This design was run with modified .lib files in place of the original ASAP7 PDK's. Gate delays, capacitances and power were changed (see the excerpt below), so these are not the results of the original ASAP7. The PDK's .lef, .gds and wire RC files are unchanged.

===== src/rtl/pb_debounce.sv =====
// Push-button conditioner: 2-flop sync, per-bit debounce filter, press/release pulses, sticky event flags.
// Optional auto-repeat of press_pulse on held buttons is compiled in with `define PB_AUTOREPEAT_EN.
module pb_debounce #(
   parameter int WIDTH           = 4,
   parameter int DEBOUNCE_CYCLES = 500000,
   parameter bit ACTIVE_LOW      = 1'b1,
   parameter int REPEAT_DELAY    = 25000000,
   parameter int REPEAT_PERIOD   = 5000000
) (
   input  logic             clkin_50,
   input  logic             rst_n,
   input  logic [WIDTH-1:0] pb_raw,
   output logic [WIDTH-1:0] pb_level,
   output logic [WIDTH-1:0] press_pulse,
   output logic [WIDTH-1:0] release_pulse,
   output logic [WIDTH-1:0] event_flag,
   input  logic [WIDTH-1:0] event_ack,
   output logic             any_event
);

   localparam int CW = (DEBOUNCE_CYCLES > 1) ? $clog2(DEBOUNCE_CYCLES) : 1;
   localparam logic [WIDTH-1:0] RELEASED = {WIDTH{ACTIVE_LOW}};

   logic [WIDTH-1:0] sync1;
   logic [WIDTH-1:0] sync2;
   logic [WIDTH-1:0] pressed;
   logic [WIDTH-1:0] accept;
   logic [WIDTH-1:0] press_acc;
   logic [WIDTH-1:0] release_acc;
   logic [WIDTH-1:0] rpt_fire;

   always_ff @(posedge clkin_50 or negedge rst_n) begin
      if (!rst_n) begin
         sync1 <= RELEASED;
         sync2 <= RELEASED;
      end else begin
         sync1 <= pb_raw;
         sync2 <= sync1;
      end
   end

   assign pressed = sync2 ^ RELEASED;

   // Each bit counts consecutive samples that disagree with its accepted level.
   for (genvar i = 0; i < WIDTH; i++) begin : g_filter
      logic [CW-1:0] cnt;
      logic          differ;

      assign differ    = pressed[i] != pb_level[i];
      assign accept[i] = differ && (cnt == CW'(DEBOUNCE_CYCLES - 1));

      always_ff @(posedge clkin_50 or negedge rst_n) begin
         if (!rst_n) begin
            cnt <= '0;
         end else if (!differ || accept[i]) begin
            cnt <= '0;
         end else begin
            cnt <= cnt + CW'(1);
         end
      end
   end

   assign press_acc   = accept & ~pb_level;
   assign release_acc = accept & pb_level;

`ifdef PB_AUTOREPEAT_EN
   localparam int RPT_MAX = (REPEAT_DELAY > REPEAT_PERIOD) ? REPEAT_DELAY : REPEAT_PERIOD;
   localparam int RW      = (RPT_MAX > 1) ? $clog2(RPT_MAX) : 1;

   // Down-counter per bit: loaded with the initial delay on press, reloaded with the period on each repeat.
   for (genvar i = 0; i < WIDTH; i++) begin : g_repeat
      logic [RW-1:0] rpt_cnt;

      assign rpt_fire[i] = pb_level[i] && !accept[i] && (rpt_cnt == '0);

      always_ff @(posedge clkin_50 or negedge rst_n) begin
         if (!rst_n) begin
            rpt_cnt <= '0;
         end else if (press_acc[i]) begin
            rpt_cnt <= RW'(REPEAT_DELAY - 1);
         end else if (!pb_level[i] || accept[i]) begin
            rpt_cnt <= '0;
         end else if (rpt_fire[i]) begin
            rpt_cnt <= RW'(REPEAT_PERIOD - 1);
         end else begin
            rpt_cnt <= rpt_cnt - RW'(1);
         end
      end
   end
`else
   assign rpt_fire = '0;
`endif

   always_ff @(posedge clkin_50 or negedge rst_n) begin
      if (!rst_n) begin
         pb_level      <= '0;
         press_pulse   <= '0;
         release_pulse <= '0;
         event_flag    <= '0;
         any_event     <= 1'b0;
      end else begin
         pb_level      <= pb_level ^ accept;
         press_pulse   <= press_acc | rpt_fire;
         release_pulse <= release_acc;
         // A pulse landing together with its ack wins, so no event is lost.
         event_flag    <= press_pulse | (event_flag & ~event_ack);
         any_event     <= |event_flag;
      end
   end

endmodule


===== config.mk =====
export PLATFORM = asap7
export DESIGN_NAME = pb_debounce
export DESIGN_NICKNAME = d
export VERILOG_FILES = /design/src/rtl/pb_debounce.sv
export SDC_FILE = /design/constraint.sdc
export NUM_CORES = 1
export LEC_CHECK = 0
export BUFFER_PORTS_ARGS = -buffer_cell BUFx3_ASAP7_75t_R
export CAP_MARGIN = 20
export CORE_UTILIZATION = 40
export CORNER = TC
export CTS_CLUSTER_SIZE = 30
export DETAILED_ROUTE_END_ITERATION = 10
export HOLD_SLACK_MARGIN = 10.0
export PLACE_DENSITY = 0.64
export SLEW_MARGIN = 0
export SYNTH_ARGS = -nofsm -noshare
export SYNTH_HDL_FRONTEND = slang
export SYNTH_SLANG_ARGS = --single-unit
export TC_NLDM_LIB_FILES = /design/modified/asap7sc7p5t_AO_RVT_TT_nldm_211120.lib /design/modified/asap7sc7p5t_INVBUF_RVT_TT_nldm_220122.lib /design/modified/asap7sc7p5t_OA_RVT_TT_nldm_211120.lib /design/modified/asap7sc7p5t_SIMPLE_RVT_TT_nldm_211120.lib /design/modified/asap7sc7p5t_SEQ_RVT_TT_nldm_220123.lib

===== constraint.sdc =====
# times in ps, capacitances in fF
create_clock -name clkin_50 -period 420 [get_ports clkin_50]
set_input_delay 84 -clock clkin_50 [delete_from_list [all_inputs] [get_ports clkin_50]]
set_output_delay 84 -clock clkin_50 [all_outputs]
set_load 10 [all_outputs]

===== asap7_excerpts/config.mk =====
# Excerpt of asap7/config.mk
# A value set with ?= is a default, which the design's own settings replace.
export DONT_USE_CELLS          = *x1p*_ASAP7* *xp*_ASAP7*
export DONT_USE_CELLS          += SDF* ICG*
export PLACE_DENSITY ?= 0.60
export MIN_ROUTING_LAYER       ?= M2
export MIN_CLK_ROUTING_LAYER   ?= M4
export MAX_ROUTING_LAYER       ?= M7

===== asap7_excerpts/tech.lef =====
# Excerpt of asap7/lef/asap7_tech_1x_201209.lef
LAYER M2
  TYPE ROUTING ;
  DIRECTION HORIZONTAL ;
  WIDTH 0.018 ;
  PITCH 0.045 0.036 ;
END M2
LAYER M3
  TYPE ROUTING ;
  DIRECTION VERTICAL ;
  PITCH 0.036 ;
  WIDTH 0.018 ;
END M3
LAYER M4
  TYPE ROUTING ;
  DIRECTION HORIZONTAL ;
  PITCH 0.048 ;
  WIDTH 0.024 ;
END M4
LAYER M5
  TYPE ROUTING ;
  DIRECTION VERTICAL ;
  PITCH 0.048 ;
  WIDTH 0.024 ;
END M5
LAYER M6
  TYPE ROUTING ;
  DIRECTION HORIZONTAL ;
  PITCH 0.064 ;
  WIDTH 0.032 ;
END M6
LAYER M7
  TYPE ROUTING ;
  DIRECTION VERTICAL ;
  PITCH 0.064 ;
  WIDTH 0.032 ;
  TYPE ROUTING ;
  DIRECTION VERTICAL ;
END M7
# Excerpt of asap7/lef/asap7sc7p5t_28_R_1x_220121a.lef
SITE asap7sc7p5t
  CLASS CORE ;
  SIZE 0.054 BY 0.270 ;
END asap7sc7p5t

===== asap7_excerpts/setRC.tcl =====
# Excerpt of asap7/setRC.tcl
# Resistance in kohm and capacitance in fF, per um of wire. Final timing uses extracted values instead.
set_layer_rc -layer M2 -resistance 4.62311E-02 -capacitance 1.84542E-01
set_layer_rc -layer M3 -resistance 3.63251E-02 -capacitance 1.53955E-01
set_layer_rc -layer M4 -resistance 2.03083E-02 -capacitance 1.89434E-01
set_layer_rc -layer M5 -resistance 1.93005E-02 -capacitance 1.71593E-01
set_layer_rc -layer M6 -resistance 1.18619E-02 -capacitance 1.76146E-01
set_layer_rc -layer M7 -resistance 1.25311E-02 -capacitance 1.47030E-01
set_wire_rc -signal -resistance 3.23151E-02 -capacitance 1.73323E-01
set_wire_rc -clock -resistance 5.13971E-02 -capacitance 1.44549E-01

===== asap7_excerpts/modified/cells.lib =====
/* modified .lib: these are not the original PDK's values */
/* An excerpt, not the whole library; the values are the modified ones that the flow read. Cells:
   for some kinds of gate, the type with the most total area after synthesis of the first run. Some
   cells of the worst setup path after synthesis of the first run are included. Delay tables are
   given for some arcs of that path, cut to the rows and columns near its slews and loads. The other
   tables are samples, cut to their first index points. All files have the units and conditions of
   the first. Everything else is left out. */
/* /design/modified/asap7sc7p5t_AO_RVT_TT_nldm_211120.lib (modified) */
library (asap7sc7p5t_AO_RVT_TT_nldm_211120) {
  delay_model : table_lookup;
  capacitive_load_unit (1,ff);
  leakage_power_unit : "1pW";
  time_unit : "1ps";
  voltage_unit : "1V";
  nom_voltage : 0.7;
  lu_table_template (delay_template_7x7_x1) {
    variable_1 : input_net_transition;
    variable_2 : total_output_net_capacitance;
  }
  cell (AO31x2_ASAP7_75t_R) {
    area : 0.23328;
    leakage_power () {
      value : 130.078;
    }
    pin (Y) {
      direction : output;
      function : "(A1 * A2 * A3) + (B)";
      max_capacitance : 92.16;
      timing () {
        related_pin : "A1";
        timing_sense : positive_unate;
        timing_type : combinational;
        cell_rise (delay_template_7x7_x1) {
          index_1 ("5, 10, 20");
          index_2 ("1.44, 2.88");
          values ( \
            "28.6001, 33.7032", \
            "30.4721, 35.5648", \
            "34.6388, 39.7259" \
          );
        }
      }
    }
    pin (A1) {
      direction : input;
      capacitance : 1.3623;
    }
    pin (A2) {
      direction : input;
      capacitance : 1.26806;
    }
    pin (A3) {
      direction : input;
      capacitance : 1.2554;
    }
    pin (B) {
      direction : input;
      capacitance : 1.12148;
    }
  }
}
/* /design/modified/asap7sc7p5t_INVBUF_RVT_TT_nldm_220122.lib (modified) */
library (asap7sc7p5t_INVBUF_RVT_TT_nldm_211120) {
  lu_table_template (delay_template_7x7_x1) {
    variable_1 : input_net_transition;
    variable_2 : total_output_net_capacitance;
  }
  cell (BUFx6f_ASAP7_75t_R) {
    area : 0.1458;
    leakage_power () {
      value : 282.398;
    }
    pin (Y) {
      direction : output;
      function : "A";
      max_capacitance : 184.32;
      timing () {
        related_pin : "A";
        timing_sense : positive_unate;
        timing_type : combinational;
        cell_fall (delay_template_7x7_x1) {
          index_1 ("20, 40, 80");
          index_2 ("2.88, 5.76, 11.52");
          values ( \
            "18.9218, 20.8962, 24.2496", \
            "24.2736, 26.346, 29.8159", \
            "31.6649, 33.9208, 37.5355" \
          );
        }
      }
    }
    pin (A) {
      direction : input;
      capacitance : 1.01041;
    }
  }
  cell (INVx1_ASAP7_75t_R) {
    area : 0.04374;
    leakage_power () {
      value : 36.3227;
    }
    pin (Y) {
      direction : output;
      function : "!A";
      max_capacitance : 46.08;
      timing () {
        related_pin : "A";
        timing_sense : negative_unate;
        timing_type : combinational;
        cell_rise (delay_template_7x7_x1) {
          index_1 ("5, 10, 20");
          index_2 ("0.72, 1.44");
          values ( \
            "11.1205, 15.8444", \
            "14.006, 18.7016", \
            "18.6651, 24.5824" \
          );
        }
      }
    }
    pin (A) {
      direction : input;
      capacitance : 0.650924;
    }
  }
}
/* /design/modified/asap7sc7p5t_OA_RVT_TT_nldm_211120.lib (modified) */
library (asap7sc7p5t_OA_RVT_TT_nldm_211120) {
  lu_table_template (delay_template_7x7_x1) {
    variable_1 : input_net_transition;
    variable_2 : total_output_net_capacitance;
  }
  power_lut_template (power_template_7x7_x1) {
    variable_1 : input_transition_time;
    variable_2 : total_output_net_capacitance;
  }
  cell (OAI21x1_ASAP7_75t_R) {
    area : 0.11664;
    leakage_power () {
      value : 106.465;
    }
    pin (Y) {
      direction : output;
      function : "(!A1 * !A2) + (!B)";
      max_capacitance : 46.08;
      timing () {
        related_pin : "A1";
        timing_sense : negative_unate;
        timing_type : combinational;
        cell_rise (delay_template_7x7_x1) {
          index_1 ("10, 20");
          index_2 ("0.72, 1.44");
          values ( \
            "10.6637, 13.2543", \
            "13.4957, 16.2207" \
          );
        }
      }
      internal_power () {
        related_pin : "B";
        when : "(!A1 * A2)";
        rise_power (power_template_7x7_x1) {
          index_1 ("5, 10, 20");
          index_2 ("0.72, 1.44, 2.88");
          values ( \
            "0.459022, 0.463952, 0.471874", \
            "0.445651, 0.45458, 0.457825", \
            "0.439841, 0.44245, 0.452744" \
          );
        }
      }
    }
    pin (A1) {
      direction : input;
      capacitance : 1.02341;
    }
    pin (A2) {
      direction : input;
      capacitance : 0.876297;
    }
    pin (B) {
      direction : input;
      capacitance : 1.15063;
    }
  }
}
/* /design/modified/asap7sc7p5t_SIMPLE_RVT_TT_nldm_211120.lib (modified) */
library (asap7sc7p5t_SIMPLE_RVT_TT_nldm_211120) {
  lu_table_template (delay_template_7x7_x1) {
    variable_1 : input_net_transition;
    variable_2 : total_output_net_capacitance;
  }
  power_lut_template (power_template_7x7_x1) {
    variable_1 : input_transition_time;
    variable_2 : total_output_net_capacitance;
  }
  cell (AND3x1_ASAP7_75t_R) {
    area : 0.08748;
    leakage_power () {
      value : 52.3952;
    }
    pin (Y) {
      direction : output;
      function : "(A * B * C)";
      max_capacitance : 46.08;
      internal_power () {
        related_pin : "C";
        rise_power (power_template_7x7_x1) {
          index_1 ("5, 10, 20");
          index_2 ("0.72, 1.44, 2.88");
          values ( \
            "0.11538, 0.120413, 0.125822", \
            "0.111586, 0.116388, 0.12183", \
            "0.105992, 0.110349, 0.113052" \
          );
        }
      }
    }
    pin (A) {
      direction : input;
      capacitance : 0.642833;
    }
    pin (B) {
      direction : input;
      capacitance : 0.602786;
    }
    pin (C) {
      direction : input;
      capacitance : 0.601996;
    }
  }
  cell (AND3x2_ASAP7_75t_R) {
    area : 0.10206;
    pin (Y) {
      direction : output;
      function : "(A * B * C)";
      max_capacitance : 92.16;
      timing () {
        related_pin : "B";
        timing_sense : positive_unate;
        timing_type : combinational;
        cell_rise (delay_template_7x7_x1) {
          index_1 ("10, 20");
          index_2 ("1.44, 2.88, 5.76");
          values ( \
            "36.9056, 42.2789, 51.1964", \
            "39.8535, 45.204, 54.1136" \
          );
        }
      }
    }
    pin (A) {
      direction : input;
      capacitance : 0.643599;
    }
    pin (B) {
      direction : input;
      capacitance : 0.600377;
    }
    pin (C) {
      direction : input;
      capacitance : 0.636684;
    }
  }
  cell (NAND2x1_ASAP7_75t_R) {
    area : 0.08748;
    leakage_power () {
      value : 59.3031;
    }
    pin (Y) {
      direction : output;
      function : "(!A) + (!B)";
      max_capacitance : 46.08;
      timing () {
        related_pin : "A";
        timing_sense : negative_unate;
        timing_type : combinational;
        cell_rise (delay_template_7x7_x1) {
          index_1 ("5, 10, 20");
          index_2 ("0.72, 1.44, 2.88");
          values ( \
            "11.4148, 14.6754, 21.0351", \
            "13.3018, 16.6694, 23.0078", \
            "17.3258, 20.63, 27.0469" \
          );
        }
      }
    }
    pin (A) {
      direction : input;
      capacitance : 0.841656;
    }
    pin (B) {
      direction : input;
      capacitance : 0.841781;
    }
  }
  cell (NOR2x1_ASAP7_75t_R) {
    area : 0.08748;
    leakage_power () {
      value : 43.4933;
    }
    pin (Y) {
      direction : output;
      function : "(!A * !B)";
      max_capacitance : 46.08;
      timing () {
        related_pin : "A";
        timing_sense : negative_unate;
        timing_type : combinational;
        cell_rise (delay_template_7x7_x1) {
          index_1 ("5, 10, 20");
          index_2 ("0.72, 1.44");
          values ( \
            "10.9205, 14.2217", \
            "12.6897, 16.017", \
            "15.4987, 19.2011" \
          );
        }
      }
    }
    pin (A) {
      direction : input;
      capacitance : 0.841142;
    }
    pin (B) {
      direction : input;
      capacitance : 0.854431;
    }
  }
  cell (OR3x1_ASAP7_75t_R) {
    area : 0.08748;
    leakage_power () {
      value : 75.0777;
    }
    pin (Y) {
      direction : output;
      function : "(A) + (B) + (C)";
      max_capacitance : 46.08;
    }
    pin (A) {
      direction : input;
      capacitance : 0.627;
    }
    pin (B) {
      direction : input;
      capacitance : 0.586246;
    }
    pin (C) {
      direction : input;
      capacitance : 0.586549;
    }
  }
  cell (OR4x2_ASAP7_75t_R) {
    area : 0.11664;
    pin (Y) {
      direction : output;
      function : "(A) + (B) + (C) + (D)";
      max_capacitance : 92.16;
      timing () {
        related_pin : "B";
        timing_sense : positive_unate;
        timing_type : combinational;
        cell_fall (delay_template_7x7_x1) {
          index_1 ("5, 10, 20");
          index_2 ("1.44, 2.88, 5.76");
          values ( \
            "51.2991, 56.9098, 65.7255", \
            "52.5716, 58.1754, 66.9667", \
            "55.1233, 60.7274, 69.5429" \
          );
        }
      }
    }
    pin (A) {
      direction : input;
      capacitance : 0.629907;
    }
    pin (B) {
      direction : input;
      capacitance : 0.584672;
    }
    pin (C) {
      direction : input;
      capacitance : 0.581223;
    }
    pin (D) {
      direction : input;
      capacitance : 0.599682;
    }
  }
  cell (TIEHIx1_ASAP7_75t_R) {
    area : 0.04374;
    leakage_power () {
      value : 0.377038;
    }
    pin (H) {
      direction : output;
      function : "1";
    }
  }
  cell (XOR2x2_ASAP7_75t_R) {
    area : 0.16038;
    leakage_power () {
      value : 102.897;
    }
    pin (Y) {
      direction : output;
      function : "(A * !B) + (!A * B)";
      max_capacitance : 92.16;
      timing () {
        related_pin : "A";
        timing_sense : positive_unate;
        timing_type : combinational;
        when : "!B";
        cell_rise (delay_template_7x7_x1) {
          index_1 ("5, 10, 20");
          index_2 ("1.44, 2.88, 5.76");
          values ( \
            "26.8769, 31.4351, 39.2471", \
            "28.2844, 32.8394, 40.6513", \
            "30.8941, 35.428, 43.2126" \
          );
        }
      }
    }
    pin (A) {
      direction : input;
      capacitance : 0.856378;
    }
    pin (B) {
      direction : input;
      capacitance : 0.903989;
    }
  }
}
/* /design/modified/asap7sc7p5t_SEQ_RVT_TT_nldm_220123.lib (modified) */
library (asap7sc7p5t_SEQ_RVT_TT_nldm_220123) {
  lu_table_template (delay_template_7x7) {
    variable_1 : input_net_transition;
    variable_2 : total_output_net_capacitance;
  }
  power_lut_template (passive_power_template_7x1) {
    variable_1 : input_transition_time;
  }
  cell (DFFASRHQNx1_ASAP7_75t_R) {
    area : 0.37908;
    leakage_power () {
      value : 213.531;
    }
    pin (QN) {
      direction : output;
      function : "IQN";
      max_capacitance : 46.08;
      timing () {
        related_pin : "CLK";
        timing_sense : non_unate;
        timing_type : rising_edge;
        cell_fall (delay_template_7x7) {
          index_1 ("5, 10");
          index_2 ("1.44, 2.88, 5.76, 11.52");
          values ( \
            "70.9223, 82.0036, 98.3873, 124.757", \
            "73.0266, 84.1134, 100.497, 126.873" \
          );
        }
      }
    }
    pin (CLK) {
      direction : input;
      capacitance : 0.499931;
      internal_power () {
        when : "(!D * !RESETN * !SETN * !QN)";
        rise_power (passive_power_template_7x1) {
          index_1 ("5, 10");
          values ( \
            "0.397851, 0.393521" \
          );
        }
      }
    }
    pin (D) {
      direction : input;
      capacitance : 0.606613;
    }
    pin (RESETN) {
      direction : input;
      capacitance : 0.798973;
    }
    pin (SETN) {
      direction : input;
      capacitance : 1.16581;
    }
    ff (IQN,IQNN) {
      clear : "!SETN";
      clocked_on : "CLK";
      next_state : "!D";
      preset : "!RESETN";
    }
  }
}

(results with the modified .lib)
; Use of the excerpt's cells after synthesis of the first run
[synth_cell_usage]
columns = cell_type, n, area_um2
row1 = DFFASRHQNx1, 101, 38.287
row2 = OAI21x1, 35, 4.082
row3 = AND3x1, 35, 3.062
row4 = OR3x1, 28, 2.449
row5 = XOR2x2, 14, 2.245
row6 = NAND2x1, 25, 2.187
row7 = INVx1, 48, 2.100
row8 = BUFx6f, 9, 1.312
row9 = AO31x2, 5, 1.166
row10 = NOR2x1, 8, 0.700
row11 = AND3x2, 4, 0.408
row12 = OR4x2, 1, 0.117
row13 = TIEHIx1, 1, 0.044
row14 = types not in the excerpt (21), 153, 16.607
row15 = total, 467, 74.766

; Slew, load and delay along the worst setup path after synthesis of the first run
; Ideal clock, no wire load.
[synth_launch]
path_kind = register -> register
launch_clock_arrival_ps = 0.0
[synth_path_arcs]
columns = cell_type, pins, edges, in_slew_ps, fanout, output_load_fF, arc_delay_ps, out_arrival_ps
row1 = DFFASRHQNx1, CLK -> QN, rise -> fall, 0.0, 5, 3.41, 82.9, 82.9
row2 = OR5x1, E -> Y, fall -> fall, 50.7, 1, 1.01, 65.2, 148.1
row3 = BUFx6f, A -> Y, fall -> fall, 22.1, 8, 5.24, 21.1, 169.2
row4 = OR4x2, B -> Y, fall -> fall, 9.7, 5, 4.21, 62.2, 231.3
row5 = BUFx4f, A -> Y, fall -> fall, 32.5, 10, 6.55, 27.2, 258.6
row6 = OAI21x1, A1 -> Y, fall -> rise, 14.4, 1, 0.60, 11.5, 270.1
row7 = AND3x2, B -> Y, rise -> rise, 14.5, 1, 0.61, 35.1, 305.2
[synth_capture]
t_arrival_ps = 305.2
required_time_ps = 392.3
setup_slack_ps = 87.1

(results with the modified .lib)
==> metrics, run 1 <==
post-synthesis cell type count 34; mapped cell area 74.8 sq um; worst skew pair latency 60 ps; Post-Route WL 1150 microns; pin count of the biggest net entering global routing 56; ys flop type DFFASRHQNx1; port bufs 26; startpoint types flop; Logic pwr share 6.5%; Hold Path Depth 1; nets@finish 584; WL/cell 1.69 microns; post-synthesis adder-cell area fraction 0%; Clock Path Buffers 2; post-synthesis sequential area ratio 51.2%; final setup margin 54.9 ps; # clock sinks 101; TritonCTS Buffers 9; post-synthesis compound-gate area fraction 10.6%; Relative slew margins 46.7%; number of synthesized register bits 101; Placer Congestion 0.557; Die Area 246 sq um; CP Data Required Time 458 ps; Fin Clk Skew 5.04 ps; Pint 373 uW; Yosys top cell area share 51.2%; vias 4478; asr flop ratio synth 100%; n_diodes 0; type of the worst setup path flop to flop; fin cells 679; Starting DRT DRC Count 94; synth top area cells DFFASRHQNx1 (51%), OAI21x1 (5.5%), AND3x1 (4.1%); DRT Pass-1 Iters 3; leakage power 0.0380 uW; CP max FO 9; area of the core 184 sq um; Util after Layout 45.2%; power per cell area 5980 nW/um^2; top cell type by total area after synthesis DFFASRHQNx1; maximum vdd drop 2.25 mV; clk slew on worst S/H paths 29 ps; Psw 124 uW; share of post-route cells with drive strength above 1 26.1%; gr ovfl total 0; PostCTS Resize Cnt 0; Clock Power Share 42.7%; top post-synthesis cells by count DFFASRHQNx1 (101), INVx1 (48), AND3x1 (35), OAI21x1 (35), OR3x1 (28); # hold bufs at CTS 0; Residual DRC 0; Worst Setup End Kind flop; vias in the first global route 4151; Post-Syn Instances 467; global-route wire length before repair 1950 microns; Post-Place Cells 661; Setup WS pre-CTS 58.1 ps; Routed Antenna Nets 0; htree depth 3; Simple-Gate Fraction of Synth Area 24.3%; Synth-to-Final Area Change 11.2%; CTS tree built; synth warn 1; initial core utilization 40.7%; Root Buffer BUFx4; area of the multi-input gates 30.5 sq um; max-cap violation count 0; Ports 27; Die H 15.7 microns; most frequent cell after synthesis DFFASRHQNx1; max frequency 2740 MHz; post-CTS setup repair buffer count 0; num rows 50; GRT Resource Usage Total 6.00%; RSZ-0062 raised after global routing false; fin crit share 86.9%; Worst-Margin Slew 171 ps; Setup TNS 0 ps; fill cell count 924; Post-Syn Area per Cell 0.160 sq um; main combinational cell family by area after synthesis simple AND/OR/NAND/NOR gates; endpoints failing hold 0; dpl hpwl 805 microns; Via density 6.59; Setup Viol. Count Final 0; CP Data Arrival Time 403 ps; Hold Crit Class input pin to flop; worst-case reg-to-reg path depth 4; Slew Limit Fails 0; Sw Share 24.9%; outcome complete, no violations; post-synthesis xor/xnor area fraction 5.83%; die width 15.7 microns; Seq. cell area 38.3 sq um; Final min period 365 ps; Seq pwr share 50.8%; Hold Slack 13.8 ps
power by group through the flow:
stage	sequential [uW]	combinational [uW]	clock, uW
2_1_floorplan	260	24.1	0
3_3_place_gp	260	31.5	0
3_5_place_dp	260	31.9	0
4_1_cts	252	32.0	216
5_1_grt	252	34.6	225
6_report	252	32.4	212
layout by cell type (no fill, tap or decap), types with 2 or more instances in the layout:
cell type	netlist	layout
AND2x2	18	18
AND2x4	7	7
AND3x1	35	35
AND3x2	4	4
AND4x1	7	7
AND5x1	2	2
AO21x1	2	2
AO31x2	5	5
BUFx2	15	2
BUFx3	11	32
BUFx4	0	9
BUFx6f	9	2
DFFASRHQNx1	101	101
INVx1	48	48
INVx4	0	2
NAND2x1	25	25
NOR2x1	8	8
NOR3x1	3	3
OA211x2	16	16
OA21x2	2	2
OA31x2	2	2
OAI21x1	35	35
OR2x2	18	18
OR3x1	28	28
OR4x1	21	21
OR5x1	10	10
TIEHIx1	1	101
XNOR2x1	2	2
XNOR2x2	11	11
XOR2x2	14	14
sequential cells by signal (all words and copies together) (netlist names):
register       count
any_event          1
event_flag         4
g_filter.cnt      76
pb_level           4
press_pulse        4
release_pulse      4
sync1              4
sync2              4
cell families after synthesis:
family                    after synthesis
buffers and inverters                  86
DFF                                   101
xor gates and xnor gates               27
other                                   1
and+or+nand+nor                       190
AOI/OAI and AO/OA                      62
worst paths after layout:
check | from | end | slack (ps)
setup / recovery | g_filter[1].cnt[0] | g_filter[1].cnt[9] | 55
hold reg to reg | press_pulse[2] | event_flag[2] | 60
max in group asynchronous | rst_n | g_filter[2].cnt[14] | 276
min in group asynchronous | rst_n | g_filter[3].cnt[17] | 35
hold / removal | pb_raw[3] | sync1[3] | 14
setup reg to reg | g_filter[1].cnt[0] | g_filter[1].cnt[9] | 55
worst max-delay path, cell delays in order (launching register included):
cell and delay [ps]:
DFFASRHQNx1 96, OR5x1 97, OR5x1 78, XOR2x2 49, AND2x2 25
final cells by class:
type	instances	share of cell area (%)
Clock buffer	12	1.98
Timing Repair Buffer	34	3.54
Clock inverter	4	0.403
Sequential cell	101	46.1
Tap cell	100	3.51
Tie cell	101	5.31
Inverter	48	2.53
Multi-Input combinational cell	279	36.7
routing by layer:
layer / wire length [microns] / vias up / GRT usage (%) / share of wire (%)
M1: - / 1679 / - / -
M2: 473 / 2589 / 14.0 / 41
M3: 581 / 195 / 11.9 / 51
M4: 77 / 15 / 2.35 / 6.7
M5: 16 / 0 / 1.00 / 1.4
M6: 0 / 0 / 0 / 0
M7: 0 / - / 0 / 0
per-stage QoR:
stage               total power [uW]  instance area (sq um)
floorplan                        284                   79.1
global placement                 292                   81.0
detailed placement               292                   81.0
CTS                              500                   83.0
global route                     512                   83.1
finish                           497                   83.1
(Power assumes the default switching activity.)
==> run 2: changes to the inputs <==
- PLACE_DENSITY: 0.64 -> 0.68
(results with the modified .lib)
==> metrics, run 2 (synthesis gave the netlist of run 1 again) <==
CTS tree built; vias 4485 (+0.16%); Setup WS pre-CTS 55.8 ps (-2.34 ps); Root Buffer BUFx4; M4 WL 73 microns (-5.2%); nets@finish 582 (-0.34%); Starting DRT DRC Count 140 (+49%); # clock sinks 101 (unchanged); post-CTS setup repair buffer count 0 (unchanged); area of the core 184 sq um (unchanged); # hold bufs at CTS 0 (unchanged); WL/cell 1.71 microns (+1.1%); Routed Antenna Nets 0 (unchanged); Worst Hold Launch pb_raw[2]; CP Data Required Time 458 ps (about the same); Placer Congestion 0.555 (-0.29%); n_diodes 0 (unchanged); endpoints failing hold 0 (unchanged); max frequency 2710 MHz (-1.2%); Post-Route WL 1160 microns (+0.52%); outcome complete, no violations; Hold Path Depth 1 (unchanged); share of post-route cells with drive strength above 1 25.6% (-0.51 points); gr ovfl total 0 (unchanged); Clock Path Buffers 2 (unchanged); worst skew pair latency 58 ps (about the same); Power Total 456 uW (-8.1%); TritonCTS Buffers 9 (unchanged); Die Area 246 sq um (unchanged); Fin Clk Skew 4.24 ps (-0.793 ps); power per cell area 5530 nW/um^2 (-7.4%); dpl hpwl 822 microns (+2.0%); Relative slew margins 44.4% (-2.3 points); Hold EP sync1[2]; Psw 116 uW (-6.3%); worst r2r dst g_filter[1].cnt[13]; commonest cells after routing, fill and taps aside DFFASRHQNx1 (101), TIEHIx1 (101), INVx1 (48); fill cell count 868 (-6.1%); fin cells 675 (-0.59%); Post-Place Cells 661 (unchanged); Reg2Reg Launch Point g_filter[1].cnt[0]; Synth-to-Final Area Change 10.3%; Slew Limit Fails 0 (unchanged); CP Data Arrival Time 408 ps (+5 ps); area of the multi-input gates 30.5 sq um (unchanged); Sw Share 25.4% (+0.50 points); Ports 27 (unchanged); Logic pwr share 7.0% (+0.5 points); Hold Crit Class input pin to flop; Via density 6.64 (+0.75%); max-cap violation count 0 (unchanged); Util after Layout 44.9% (-0.36 points); global-route wire length before repair 1940 microns (-0.62%); DRT Pass-1 Iters 3 (unchanged); vias in the first global route 4147 (-0.096%); M3 WL 589 microns (+1.4%); Die H 15.7 microns (unchanged); PostCTS Resize Cnt 0 (unchanged); CP max FO 9 (unchanged); Worst Setup End Kind flop; Residual DRC 0 (unchanged); maximum vdd drop 2.08 mV (-7.7%); worst-case reg-to-reg path depth 4 (unchanged); Setup Viol. Count Final 0 (unchanged); startpoint types flop; die width 15.7 microns (unchanged); initial core utilization 40.7% (unchanged); Worst-Margin Slew 178 ps (+7.25 ps); leakage power 0.0374 uW (-1.5%); WL M2 467 microns (-1.3%); Reg with most FFs g_filter.cnt; num rows 50 (unchanged); Seq. cell area 38.3 sq um (unchanged); Setup TNS 0 ps (unchanged); Seq pwr share 55.3% (+4.5 points); pin count of the biggest net entering global routing 53 (-5.4%); Largest register FFs 76 (unchanged); worst reg2reg setup slack 50 ps (-5 ps); RSZ-0062 raised after global routing false; clk slew on worst S/H paths 24 ps (-4 ps); Clock Power Share 37.7% (-5.0 points); GRT Resource Usage Total 6.02% (+0.027 points); Pint 340 uW (-8.8%); fin crit share 88.0% (+1.1 points); Final min period 370 ps (+4.54 ps); final setup margin 50.3 ps (-4.54 ps); type of the worst setup path flop to flop; htree depth 3 (unchanged); port bufs 26 (unchanged)
run 2: final cells by class:
| class | count | area share (%) |
|---|---|---|
| Clock buffer | 12 | 1.57 |
| Tie cell | 101 | 5.36 |
| Sequential cell | 101 | 46.4 |
| Clock inverter | 2 | 0.141 |
| Inverter | 48 | 2.55 |
| Multi-Input combinational cell | 279 | 37.0 |
| Tap cell | 100 | 3.54 |
| Timing Repair Buffer | 32 | 3.47 |
run 2: critical path: stages (launching register included):
cell	delay [ps]
DFFASRHQNx1	96
OR5x1	96
OR3x1	76
XOR2x2	55
AND2x2	25
run 2: worst max-delay path by stage:
stage / start / endpoint / slack (ps) / cells past startpoint
floorplan: g_filter[2].cnt[0] / g_filter[2].cnt[18] / 87 / 6
global placement: g_filter[1].cnt[0] / g_filter[1].cnt[13] / 60 / 4
detailed placement: g_filter[1].cnt[0] / g_filter[1].cnt[13] / 56 / 4
CTS: g_filter[1].cnt[0] / g_filter[1].cnt[13] / 52 / 4
global route: g_filter[1].cnt[0] / g_filter[1].cnt[13] / 44 / 4
finish: g_filter[1].cnt[0] / g_filter[1].cnt[13] / 50 / 4
run 2: per-layer routing:
metal	vias to the layer above	global-route usage [%]	part of all wire, %
M7	-	0	0
M6	0	0	0
M5	0	1.62	2.2
M4	25	2.24	6.3
M3	170	11.8	51
M2	2617	13.9	40
M1	1673	-	-
run 2: stage by stage:
| step | hold slack, ps | cell area (sq um) |
|---|---|---|
| final | 17.3 | 82.5 |
| after detailed placement | 64.6 | 81.1 |
| after floorplan | 51.5 | 79.1 |
| after global placement | 63.4 | 81.1 |
| after global routing | 11.8 | 82.5 |
| after CTS | 14.8 | 82.5 |
run 2: power by group through the flow:
stage / combinational [uW] / clock (uW) / sequential, uW
floorplan: 24.1 / 0 / 260
detailed placement: 31.8 / 0 / 261
global placement: 31.4 / 0 / 260
global route: 34.2 / 183 / 253
finish: 31.9 / 172 / 253
CTS: 31.9 / 175 / 253
==> run 3: changes to the inputs <==
- clock period: 420 -> 350 ps (I/O delays scaled with it)
(results with the modified .lib)
==> metrics, run 3 (synthesis gave the netlist of run 1 again) <==
Setup WS pre-CTS 10.7 ps (-45.1 ps); area of the core 184 sq um (unchanged); Placer Congestion 0.549 (-1.0%); n_diodes 0 (unchanged); vias in the first global route 4324 (+4.3%); startpoint types flop; WL/cell 1.67 microns (-2.7%); Synth-to-Final Area Change 15.9%; DRT Pass-1 Iters 4 (+1); Clock Path Buffers 2 (unchanged); Die H 15.7 microns (unchanged); Largest register FFs 76 (unchanged); CTS tree built; Hold Crit Class input pin to asynchronous set/reset pin; fin cells 714 (+5.8%); maximum vdd drop 2.46 mV (+19%); CP max FO 7 (-2); type of the worst setup path flop to flop; Relative slew margins 43.1% (-1.4 points); Worst-Margin Slew 182 ps (+4.36 ps); Critical path origin g_filter[1].cnt[3]; max frequency 2990 MHz (+10%); nets@finish 619 (+6.4%); CP Data Required Time 389 ps (-69 ps); Ports 27 (unchanged); power per cell area 6950 nW/um^2 (+26%); fill cell count 879 (+1.3%); CP Data Arrival Time 374 ps (-34 ps); outcome complete, no violations; Setup TNS 0 ps (unchanged); Reg2Reg Launch Point g_filter[1].cnt[3]; leakage power 0.0420 uW (+12%); final setup margin 15.1 ps (-35.2 ps); Setup Viol. Count Final 0 (unchanged); pin count of the biggest net entering global routing 53 (unchanged); GRT Resource Usage Total 6.17% (+0.14 points); Hold Slack 12.4 ps (-4.90 ps); commonest cells after routing, fill and taps aside DFFASRHQNx1 (101), TIEHIx1 (101), BUFx3 (57); gr ovfl total 0 (unchanged); port bufs 26 (unchanged); Final min period 335 ps (-34.8 ps); Residual DRC 0 (unchanged); initial core utilization 40.7% (unchanged); num rows 50 (unchanged); share of post-route cells with drive strength above 1 30.5% (+4.9 points); clk slew on worst S/H paths 29 ps (+4 ps); Post-Place Cells 687 (+3.9%); htree depth 3 (unchanged); Fin Clk Skew 4.69 ps (+0.448 ps); global-route wire length before repair 2010 microns (+3.9%); dpl hpwl 843 microns (+2.5%); RSZ-0062 raised after global routing false; Worst Setup End Kind flop; Via density 6.48 (-2.5%); Die Area 246 sq um (unchanged); Post-Route WL 1190 microns (+2.9%); endpoints failing hold 0 (unchanged); Reg with most FFs g_filter.cnt; # clock sinks 101 (unchanged); vias 4626 (+3.1%); Starting DRT DRC Count 123 (-12%); die width 15.7 microns (unchanged); worst skew pair latency 60 ps (about the same); Slew Limit Fails 0 (unchanged); max-cap violation count 0 (unchanged); Root Buffer BUFx4; Routed Antenna Nets 0 (unchanged); fin crit share 95.7% (+7.7 points); TritonCTS Buffers 9 (unchanged)
==> run 3: worst max-delay path, cell delays in order, from the launching register on <==
cell	delay [ps]
DFFASRHQNx1	84
OR5x1	79
OR5x1	77
XOR2x2	49
AND2x2	25
==> run 3: what timing repair did <==
item	in CTS	in global routing
endpoints found under the setup margin	0	5
gates resized for setup	0	1
hold endpoints to repair	8	2
hold buffers	8	2
setup buffers	0	1
==> run 3: metal layers <==
metal	wire length [microns]	track usage [%]	vias to the layer above	share of wire [%]
M3	614	12.3	173	52
M5	21	1.44	0	1.8
M1	-	-	1750	-
M4	71	2.17	21	6.0
M6	0	0	0	0
M2	481	14.2	2682	40
M7	0	0	-	0
==> run 3: report_power, final <==
| group | internal, uW | total [uW] | switching, uW |
|---|---|---|---|
| Combinational | 22.3 | 49.5 | 27.2 |
| Sequential | 297 | 300 | 2.63 |
| Clock | 121 | 253 | 132 |
==> run 3: layout make-up <==
class / count / area (sq um) / share of cell area (%)
clock buffers: 10 / 1.36 / 1.57
clock inverters: 6 / 1.05 / 1.21
inverters: 48 / 2.10 / 2.42
multi-input cells: 279 / 30.5 / 35.2
flip-flops and latches: 101 / 38.3 / 44.2
well taps: 100 / 2.92 / 3.37
tie cells: 101 / 4.42 / 5.10
repair buffers: 69 / 6.01 / 6.93
==> run 3: worst paths after layout <==
path / endpoint / slack [ps] / depth (start not counted)
hold / removal: release_pulse[3] / 12 / 1
hold reg to reg: event_flag[2] / 58 / 1
min in group clkin_50: sync1[1] / 16 / 2
max in group asynchronous: sync2[2] / 231 / 1
setup reg to reg: g_filter[1].cnt[9] / 15 / 4
setup / recovery: g_filter[1].cnt[9] / 15 / 4
==> run 3: stage by stage <==
stage	utilization, %	area [sq um]	power (uW)
finish	47.2	86.6	602
global route	47.2	86.6	619
CTS	47.0	86.4	605
detailed placement	45.4	83.4	356
global placement	45.4	83.4	356
floorplan	-	79.1	341
